===== config.mk =====
export PLATFORM = asap7
export DESIGN_NAME = button_debouncer
export DESIGN_NICKNAME = d
export VERILOG_FILES = /design/src/rtl/debounce_defs.sv /design/src/rtl/sync_2ff.sv /design/src/rtl/button_debouncer.sv
export SDC_FILE = /design/constraint.sdc
export NUM_CORES = 1
export LEC_CHECK = 0
export ABC_AREA = 1
export BUFFER_PORTS_ARGS = -buffer_cell BUFx2_ASAP7_75t_R
export CORE_MARGIN = 1
export CORE_UTILIZATION = 51
export CORNER = TC
export CTS_CLUSTER_SIZE = 25
export DETAILED_ROUTE_END_ITERATION = 8
export GPL_TIMING_DRIVEN = 0
export PLACE_DENSITY = 0.7
export SETUP_SLACK_MARGIN = 5.0
export SKIP_CTS_REPAIR_TIMING = 1
export SYNTH_ARGS = -nofsm -noshare
export SYNTH_HDL_FRONTEND = slang
export SYNTH_SLANG_ARGS = --single-unit

===== constraint.sdc =====
# times in ps, capacitances in fF
create_clock -name clk -period 324 [get_ports clk]
set_clock_uncertainty 15 [all_clocks]
set_input_delay 32.4 -clock clk [delete_from_list [all_inputs] [get_ports clk]]
set_output_delay 32.4 -clock clk [all_outputs]
set_load 2 [all_outputs]

===== src/rtl/debounce_defs.sv =====
// Shared encodings and defaults for the push-button debouncer and its helpers.
// State codes are fixed so that bit 0 doubles as "heading towards / at high".
package debounce_defs;

  localparam int DEBOUNCE_CYCLES_DEFAULT = 50000;
  localparam int CNT_W_DEFAULT           = 16;

  typedef enum logic [1:0] {
    IDLE_LOW  = 2'b00,
    WAIT_HIGH = 2'b01,
    IDLE_HIGH = 2'b11,
    WAIT_LOW  = 2'b10
  } deb_state_t;

  function automatic logic is_wait_state(input deb_state_t st);
    return (st == WAIT_HIGH) || (st == WAIT_LOW);
  endfunction

endpackage


===== src/rtl/sync_2ff.sv =====
// Two-flop synchroniser for asynchronous inputs; both stages clear to 0 on
// synchronous reset. WIDTH lets it carry independent single-bit signals.
module sync_2ff #(
  parameter int WIDTH = 1
) (
  input  logic             clk,
  input  logic             reset,
  input  logic [WIDTH-1:0] i_async,
  output logic [WIDTH-1:0] o_sync
);

  logic [WIDTH-1:0] r_s1;
  logic [WIDTH-1:0] r_s2;

  always_ff @(posedge clk) begin
    if (reset) begin
      r_s1 <= '0;
      r_s2 <= '0;
    end else begin
      r_s1 <= i_async;
      r_s2 <= r_s1;
    end
  end

  assign o_sync = r_s2;

endmodule


===== src/rtl/button_debouncer.sv =====
// Bouncing button input -> synchroniser -> counter-qualified 4-state FSM -> stable level.
// Optional aborted-transition counter enabled by defining DEBOUNCE_BOUNCE_CNT_EN.
module button_debouncer
  import debounce_defs::*;
#(
  parameter int DEBOUNCE_CYCLES = DEBOUNCE_CYCLES_DEFAULT,
  parameter int CNT_W           = CNT_W_DEFAULT
) (
  input  logic       clk,
  input  logic       reset,
  input  logic       raw_in,
  output logic       level,
  output logic       busy
`ifdef DEBOUNCE_BOUNCE_CNT_EN
  ,
  output logic [7:0] bounce_count
`endif
);

  localparam logic [CNT_W-1:0] CNT_ONE  = CNT_W'(1);
  localparam logic [CNT_W-1:0] CNT_LAST = CNT_W'(DEBOUNCE_CYCLES - 1);

  logic             w_s2;
  logic             w_abort;
  deb_state_t       r_state;
  logic [CNT_W-1:0] r_cnt;
  logic             r_level;
  logic             r_busy;

  sync_2ff #(.WIDTH(1)) u_sync (
    .clk     (clk),
    .reset   (reset),
    .i_async (raw_in),
    .o_sync  (w_s2)
  );

  // A WAIT state that sees the input fall back to the current level gives up
  assign w_abort = ((r_state == WAIT_HIGH) && !w_s2) ||
                   ((r_state == WAIT_LOW)  &&  w_s2);

  always_ff @(posedge clk) begin
    if (reset) begin
      r_state <= IDLE_LOW;
      r_cnt   <= '0;
      r_level <= 1'b0;
      r_busy  <= 1'b0;
    end else begin
      case (r_state)
        IDLE_LOW: begin
          if (w_s2) begin
            r_state <= WAIT_HIGH;
            r_cnt   <= CNT_ONE;
            r_busy  <= is_wait_state(WAIT_HIGH);
          end else begin
            r_cnt   <= '0;
          end
        end
        WAIT_HIGH: begin
          if (!w_s2) begin
            r_state <= IDLE_LOW;
            r_cnt   <= '0;
            r_busy  <= is_wait_state(IDLE_LOW);
          end else if (r_cnt == CNT_LAST) begin
            r_state <= IDLE_HIGH;
            r_level <= 1'b1;
            r_cnt   <= '0;
            r_busy  <= is_wait_state(IDLE_HIGH);
          end else begin
            r_cnt   <= r_cnt + CNT_ONE;
          end
        end
        IDLE_HIGH: begin
          if (!w_s2) begin
            r_state <= WAIT_LOW;
            r_cnt   <= CNT_ONE;
            r_busy  <= is_wait_state(WAIT_LOW);
          end else begin
            r_cnt   <= '0;
          end
        end
        WAIT_LOW: begin
          if (w_s2) begin
            r_state <= IDLE_HIGH;
            r_cnt   <= '0;
            r_busy  <= is_wait_state(IDLE_HIGH);
          end else if (r_cnt == CNT_LAST) begin
            r_state <= IDLE_LOW;
            r_level <= 1'b0;
            r_cnt   <= '0;
            r_busy  <= is_wait_state(IDLE_LOW);
          end else begin
            r_cnt   <= r_cnt + CNT_ONE;
          end
        end
        default: begin
          r_state <= IDLE_LOW;
          r_cnt   <= '0;
          r_level <= 1'b0;
          r_busy  <= 1'b0;
        end
      endcase
    end
  end

  assign level = r_level;
  assign busy  = r_busy;

`ifdef DEBOUNCE_BOUNCE_CNT_EN
  logic [7:0] r_bounce_cnt;

  // Saturating count of aborted qualifications; only reset clears it
  always_ff @(posedge clk) begin
    if (reset) begin
      r_bounce_cnt <= 8'h00;
    end else if (w_abort && (r_bounce_cnt != 8'hFF)) begin
      r_bounce_cnt <= r_bounce_cnt + 8'h01;
    end else begin
      r_bounce_cnt <= r_bounce_cnt;
    end
  end

  assign bounce_count = r_bounce_cnt;
`else
  logic w_abort_unused;
  assign w_abort_unused = w_abort;
`endif

endmodule


==> results_dict.tcl, run 1 <==
set metrics [dict create \
    post-layout-total-power_w 0.000125 \
    dp_cells 202 \
    globalplace.congestion 0.497 \
    synth_common_cells "24 x NOR2x1_ASAP7_75t_R, 23 x NAND2x1_ASAP7_75t_R, 22 x DFFHQNx1_ASAP7_75t_R, 22 x INVx1_ASAP7_75t_R, 9 x AND3x1_ASAP7_75t_R" \
    fmax_mhz 3770 \
    flip_flop_and_latch_count_after_synthesis 22 \
    fp-row-count 22 \
    detailed_place_hpwl_um 200 \
    cts_tree "done" \
    worstSkewPairLatency_ps 49 \
    synthTopCellsByArea "DFFHQNx1_ASAP7_75t_R 34%, NOR2x1_ASAP7_75t_R 11%, NAND2x1_ASAP7_75t_R 11%" \
    synthArstFlopShare_pct 0 \
    path_delay_family "simple AND/OR/NAND/NOR gates" \
    critPathKind "register to register" \
    power_per_cell_area_nw_per_um2 6060 \
    grt_first_pass_wirelength_um 436 \
    buffer_ports.inserted 3 \
    postRouteWirelength_um 248 \
    setup_repair_after_global_routing_missed_its_margin "false" \
    routed_via_density 5.57 \
    detailedRoute.firstPassIterationCount 2 \
    drtIter0Drc 16 \
    timing_hold_violations_final 0 \
    multi_input_gate_area_um2 11.1 \
    io-pin-count 5 \
    run_status "finished, final reports clean" \
    layout.core_utilization_pct 58.2 \
    maximum_single_stage_delay_on_the_critical_path_ps 81 \
    finalNonFillerCells 210 \
    share_of_the_synthesized_area_in_the_top_cell_type_pct 34.4 \
    synthFlopType "DFFHQNx1_ASAP7_75t_R" \
    ant_nets_after_route 0 \
    die_span_in_y_um 8.04 \
    setup-tns-final_ps 0 \
    routed.top_layer "M5" \
    timing.critical_path.arrival_ps 285 \
    timing.max_cap.violations 0 \
    cts.clk_slew.worst_paths_ps 40 \
    power_leakage_nw 16.7 \
    crit_buf_inv 0 \
    routed_wire_length_per_instance_um 1.18 \
    synthesis.area_per_instance_um2 0.120 \
    m4WireLength_um 10 \
    detail_route.wirelength.m2_um 109 \
    cts_inserted_buffers 3 \
    period_share_pct 81.9 \
    synthesis.nets 158 \
    period_needed_ps 265 \
    maximum_vdd_ir_drop_v 0.00173 \
    via_count_of_the_first_global_routing_pass 1127 \
    worst_setup_path_start_kind "register" \
    worstPathCellList "NOR2x2 > NAND2x1 > NOR2x1 > AOI21x1 > NAND2x2 > NOR3x1" \
    post-route-drc-count 0 \
    grt.overflow.total 0 \
    syn_inst 155 \
    coreArea_um2 35.6 \
    mappedNetlistArea_um2 18.6 \
    area_delta_synth_final_pct 11.2 \
    design.final.nets 170 \
    routed-via-count 1169 \
    track_usage_pct 5.10 \
    synthMostInstantiatedCell "NOR2x1_ASAP7_75t_R" \
    synth_cell_types 23 \
    cts_max_path_buffers 2 \
    synth_sequential_area_ratio_pct 34.4 \
    initial_utilization_pct 52.3 \
    total_of_warnings_raised_by_yosys 1 \
    fillers 199 \
    dieWidth_um 8.04 \
    ctsRootBufferMaster "BUFx2_ASAP7_75t_R" \
    worstSetupEndpointType "register" \
    critical_path_required_ps 344 \
    routed-wl-m3_um 123 \
    worst_slew_margin_rel_pct 81.5 \
    antenna-diode-count 0 \
    drive_above_1_share_pct 24.1 \
    cts_max_level 1 \
    finalSetupViolations 0 \
    worst_pin_slew_ps 59.1 \
    min-delay-path-class "primary input to register" \
    whs_ps 5.82 \
    sequential_cell_area_um2 6.42 \
    synthDominantAreaCellType "DFFHQNx1_ASAP7_75t_R" \
    fp.dieArea_um2 64.7 \
    timing.final.max_slew_violations 0 \
    critical-path-slowest-cell "DFFHQNx1_ASAP7_75t_R" \
    clock_sinks 22 \
    grt_max_degree 14 \
    crit_fanout 6 \
]
placed cells by master, fill, tap and decap left out:
| master | Yosys | routed |
|---|---|---|
| NOR2x1_ASAP7_75t_R | 24 | 24 |
| NAND2x1_ASAP7_75t_R | 23 | 23 |
| INVx1_ASAP7_75t_R | 22 | 22 |
| DFFHQNx1_ASAP7_75t_R | 22 | 22 |
| BUFx2_ASAP7_75t_R | 0 | 10 |
| AND3x1_ASAP7_75t_R | 9 | 9 |
| AND2x2_ASAP7_75t_R | 7 | 7 |
| AO21x1_ASAP7_75t_R | 6 | 6 |
| AOI21x1_ASAP7_75t_R | 6 | 6 |
| OA21x2_ASAP7_75t_R | 6 | 6 |
| OAI21x1_ASAP7_75t_R | 6 | 6 |
| NOR2x2_ASAP7_75t_R | 4 | 4 |
| NAND2x2_ASAP7_75t_R | 3 | 3 |
| XNOR2x2_ASAP7_75t_R | 2 | 2 |
| INVx2_ASAP7_75t_R | 2 | 2 |
| NAND3x1_ASAP7_75t_R | 2 | 2 |
| AND4x1_ASAP7_75t_R | 2 | 2 |
| NOR3x1_ASAP7_75t_R | 2 | 2 |
| OR3x1_ASAP7_75t_R | 2 | 2 |
| BUFx3_ASAP7_75t_R | 1 | 1 |
| AND3x2_ASAP7_75t_R | 1 | 1 |
| XOR2x2_ASAP7_75t_R | 1 | 1 |
| OR2x2_ASAP7_75t_R | 1 | 1 |
| NOR3x2_ASAP7_75t_R | 1 | 1 |
| INVx3_ASAP7_75t_R | 0 | 1 |
where the power goes:
group / internal [W] / switching [W]
Sequential: 0.0000804 / 0.000000960
Combinational: 0.00000342 / 0.00000414
Clock: 0.0000109 / 0.0000256
flip-flops by register name (all words and copies together), names as in the netlist:
name	flops
level	1
u_sync.o_sync	1
r_state	2
u_sync.r_s1	1
r_cnt	16
busy	1
logic make-up after synthesis:
logic type,Yosys count,share of synthesized area [%]
buf+inv,25,6.26
xor+xnor,3,2.58
simple gates,81,43.1
compound gates,24,13.6
flops,22,34.4
metal layers:
metal / GRT usage (%) / up-vias
M2: 10.9 / 627
M6: 0 / 0
M5: 1.65 / 0
M7: 0 / -
M1: - / 505
M3: 10.8 / 30
M4: 1.45 / 7
tightest hold or removal path, stage by stage:
cell	delay (ps)
BUFx2_ASAP7_75t_R	13
BUFx3_ASAP7_75t_R	16
INVx1_ASAP7_75t_R	11
OAI21x1_ASAP7_75t_R	9
NOR2x1_ASAP7_75t_R	9
worst paths after layout:
path,start,end,slack [ps],cells past startpoint
min,reset,level$_SDFFE_PP0P_,6,5
min reg2reg,u_sync.r_s1$_SDFF_PP0_,u_sync.o_sync$_SDFF_PP0_,34,1
max,r_cnt[0]$_SDFF_PP0_,r_cnt[9]$_SDFF_PP0_,59,6
max reg2reg,r_cnt[0]$_SDFF_PP0_,r_cnt[9]$_SDFF_PP0_,59,6
area by class of cell:
type / count / area share [%]
buffer: 1 / 0.422
clock buffer: 3 / 1.06
clock inverter: 1 / 0.352
multi-input combinational: 108 / 53.3
timing repair buffer: 7 / 2.46
tap: 44 / 6.19
sequential: 22 / 31.0
inverter: 24 / 5.21
stage by stage:
| step | setup WS [ps] | instance area (µm²) |
|---|---|---|
| 2_1_floorplan | 76.4 | 18.6 |
| 3_3_place_gp | 60.5 | 20.1 |
| 3_5_place_dp | 61.2 | 20.1 |
| 4_1_cts | 56.3 | 20.4 |
| 5_1_grt | 43.7 | 20.7 |
| 6_report | 58.7 | 20.7 |
(Power assumes the default switching activity.)
==> run 2, diff against run 1 <==
- ABC_AREA: 1 -> 0
- clock period: 324 -> 250 ps (I/O delays scaled with it)
==> run 2 against run 1 <==
Against the previous run: synthesized cell count is 11% lower; hold slack improved by 4.2 ps; critical endpoint is now level$_SDFFE_PP0P_; fmax down 12%; the flow now finishes with violations (negative setup slack); sequential share of layout area rose by 0.26 points; sequential cell count is the same; total power rose by 25%; largest cell class unchanged.
==> results_dict.tcl, run 2 <==
set metrics [dict create \
    synthesis.nets 141 \
    timing.rr.start "r_cnt[0]$_SDFF_PP0_" \
    ff2ff_path_depth 7 \
    routed_wire_length_per_instance_um 1.45 \
    synthMostInstantiatedCell "DFFHQNx1_ASAP7_75t_R" \
    period_share_pct 121 \
    timing_hold_violations_final 0 \
    timing.critical_path.arrival_ps 338 \
    min_delay_endpoint "u_sync.r_s1$_SDFF_PP0_" \
    synth_cell_types 24 \
    power_leakage_nw 20.4 \
    most-common-layout-cells "22 x DFFHQNx1_ASAP7_75t_R, 16 x INVx1_ASAP7_75t_R, 14 x BUFx2_ASAP7_75t_R" \
    cts_tree "done" \
    synthArstFlopShare_pct 0 \
    synthTopCellsByArea "DFFHQNx1_ASAP7_75t_R 37%, OR4x1_ASAP7_75t_R 6.4%, AND4x1_ASAP7_75t_R 5.9%" \
    coreArea_um2 32.8 \
    largestRegisters "r_cnt x16, r_state x2" \
    finalSetupViolations 14 \
    post-route-drc-count 0 \
    total_of_warnings_raised_by_yosys 1 \
    sequential_cell_area_um2 6.42 \
    multi_input_gate_area_um2 9.29 \
    worstSetupEndpointType "register" \
    worst_slew_margin_rel_pct 80.7 \
    power_per_cell_area_nw_per_um2 7650 \
    buffer_ports.inserted 3 \
    via_count_of_the_first_global_routing_pass 1138 \
    final_cell_area_um2 20.5 \
    initial_utilization_pct 53.2 \
    setup_repair_after_global_routing_missed_its_margin "true" \
    grt.overflow.total 0 \
    design.final.nets 163 \
    critical_path_required_ps 286 \
    routed_via_density 6.45 \
    ant_nets_after_route 0 \
    r2r_setup_slack_ps -51 \
    detailed_place_hpwl_um 208 \
    period_needed_ps 301 \
    antenna-diode-count 0 \
    ctsRootBufferMaster "BUFx2_ASAP7_75t_R" \
    placedInstanceArea_um2 18.9 \
    setup_ws_post_layout_ps -51.3 \
    globalplace.congestion 0.458 \
    worst_flop_to_flop_path_endpoint "level$_SDFFE_PP0P_" \
    track_usage_pct 6.05 \
    fmax_mhz 3320 \
    synthDominantAreaCellType "DFFHQNx1_ASAP7_75t_R" \
    mappedNetlistArea_um2 17.4 \
    flip_flop_and_latch_count_after_synthesis 22 \
    synth_common_cells "22 x DFFHQNx1_ASAP7_75t_R, 16 x INVx1_ASAP7_75t_R, 11 x OR4x1_ASAP7_75t_R" \
    timing.hold.worst_path_depth 4 \
    crit_fanout 5 \
    maximum_vdd_ir_drop_v 0.00495 \
    io-pin-count 5 \
    critPathKind "register to register" \
    largest_register "r_cnt" \
    cts_max_path_buffers 2 \
    dieWidth_um 7.84 \
    share_of_the_synthesized_area_in_the_top_cell_type_pct 36.8 \
    area_delta_synth_final_pct 17.9 \
    min-delay-path-class "primary input to register" \
    clock_sinks 22 \
    fp-row-count 21 \
    finalNonFillerCells 200 \
    grt_first_pass_wirelength_um 479 \
    syn_inst 138 \
    routed-via-count 1290 \
    failed_checks "negative setup slack" \
    drive_above_1_share_pct 31.6 \
    synthFlopType "DFFHQNx1_ASAP7_75t_R" \
    postRouteWirelength_um 290 \
    fp.dieArea_um2 61.5 \
    cts_inserted_buffers 3 \
    cts_max_level 1 \
    detailedRoute.firstPassIterationCount 3 \
    fillers 190 \
    final_common_cell "DFFHQNx1_ASAP7_75t_R" \
    worst_pin_slew_ps 61.7 \
    setup-tns-final_ps -472 \
    worstSkewPairLatency_ps 48 \
    die_span_in_y_um 7.84 \
    synthesis.area_per_instance_um2 0.126 \
    worst_setup_path_start_kind "register" \
    timing.max_cap.violations 0 \
    drtIter0Drc 10 \
    dp_cells 183 \
    grt_max_degree 12 \
    min-delay-start "raw_in" \
    largest_register_ff_count 16 \
    timing.final.max_slew_violations 0 \
    synth_sequential_area_ratio_pct 36.8 \
    run_status "finished with violations" \
    cts.clk_slew.worst_paths_ps 37 \
]
==> run 2: through the flow <==
stage | setup slack, ps | util [%] | hold slack, ps | power (W)
after floorplan | -47.7 | - | 16.0 | 0.000115
after global placement | -55.4 | 57.6 | 32.6 | 0.000116
after detailed placement | -53.6 | 57.6 | 33.0 | 0.000117
after CTS | -54.6 | 58.3 | -25.1 | 0.000156
after global routing | -57.6 | 62.7 | 7.05 | 0.000161
final | -51.3 | 62.7 | 10.0 | 0.000157
==> run 2: worst max path at each step <==
stage,from,end,slack [ps],depth (start not counted)
after floorplan,r_cnt[0]$_SDFF_PP0_,r_cnt[14]$_SDFF_PP0_,-48,7
after global placement,r_cnt[0]$_SDFF_PP0_,r_cnt[14]$_SDFF_PP0_,-55,7
after detailed placement,r_cnt[0]$_SDFF_PP0_,r_cnt[14]$_SDFF_PP0_,-54,7
after CTS,r_cnt[0]$_SDFF_PP0_,r_cnt[14]$_SDFF_PP0_,-55,7
after global routing,r_cnt[1]$_SDFF_PP0_,r_cnt[14]$_SDFF_PP0_,-58,6
final,r_cnt[0]$_SDFF_PP0_,level$_SDFFE_PP0P_,-51,7
==> run 2: cell type report <==
cell class	count	share of cell area, %
Buffer	11	5.82
Clock buffer	3	1.06
Inverter	16	3.41
Multi-Input combinational cell	89	45.2
Sequential cell	22	31.2
Tap cell	42	5.96
Timing Repair Buffer	17	7.31
==> run 2: critical path: stages, from the launching register on <==
cell and delay [ps]:
DFFHQNx1_ASAP7_75t_R 60, BUFx6f_ASAP7_75t_R 22, BUFx3_ASAP7_75t_R 17, BUFx6f_ASAP7_75t_R 17, OR4x1_ASAP7_75t_R 42, OR5x1_ASAP7_75t_R 47, OR5x1_ASAP7_75t_R 46, OA211x2_ASAP7_75t_R 36
==> run 2: cell families (layout without fill, tap and decap cells) <==
group,Yosys count,after routing,synth area share [%]
AND/OR/NAND/NOR,71,71,39.8
flip-flops,22,22,36.8
XOR/XNOR,4,4,3.77
AO/OA/AOI/OAI,14,14,9.71
buffers and inverters,27,47,9.87
==> run 2: metal layers <==
metal | vias to the layer above | GRT usage [%] | wire [µm]
M7 | - | 0 | 0
M6 | 0 | 0 | 0
M5 | 0 | 1.95 | 5
M4 | 8 | 1.53 | 11
M3 | 48 | 12.0 | 155
M2 | 695 | 14.2 | 118
M1 | 539 | - | -
==> run 2: power breakdown <==
part,total (W),leakage [nW],switching [W],internal [W]
clock,0.0000430,0.205,0.0000304,0.0000126
combinational,0.00000917,15.4,0.00000435,0.00000481
sequential,0.000105,4.83,0.000000700,0.000104
total,0.000157,20.4,0.0000354,0.000122
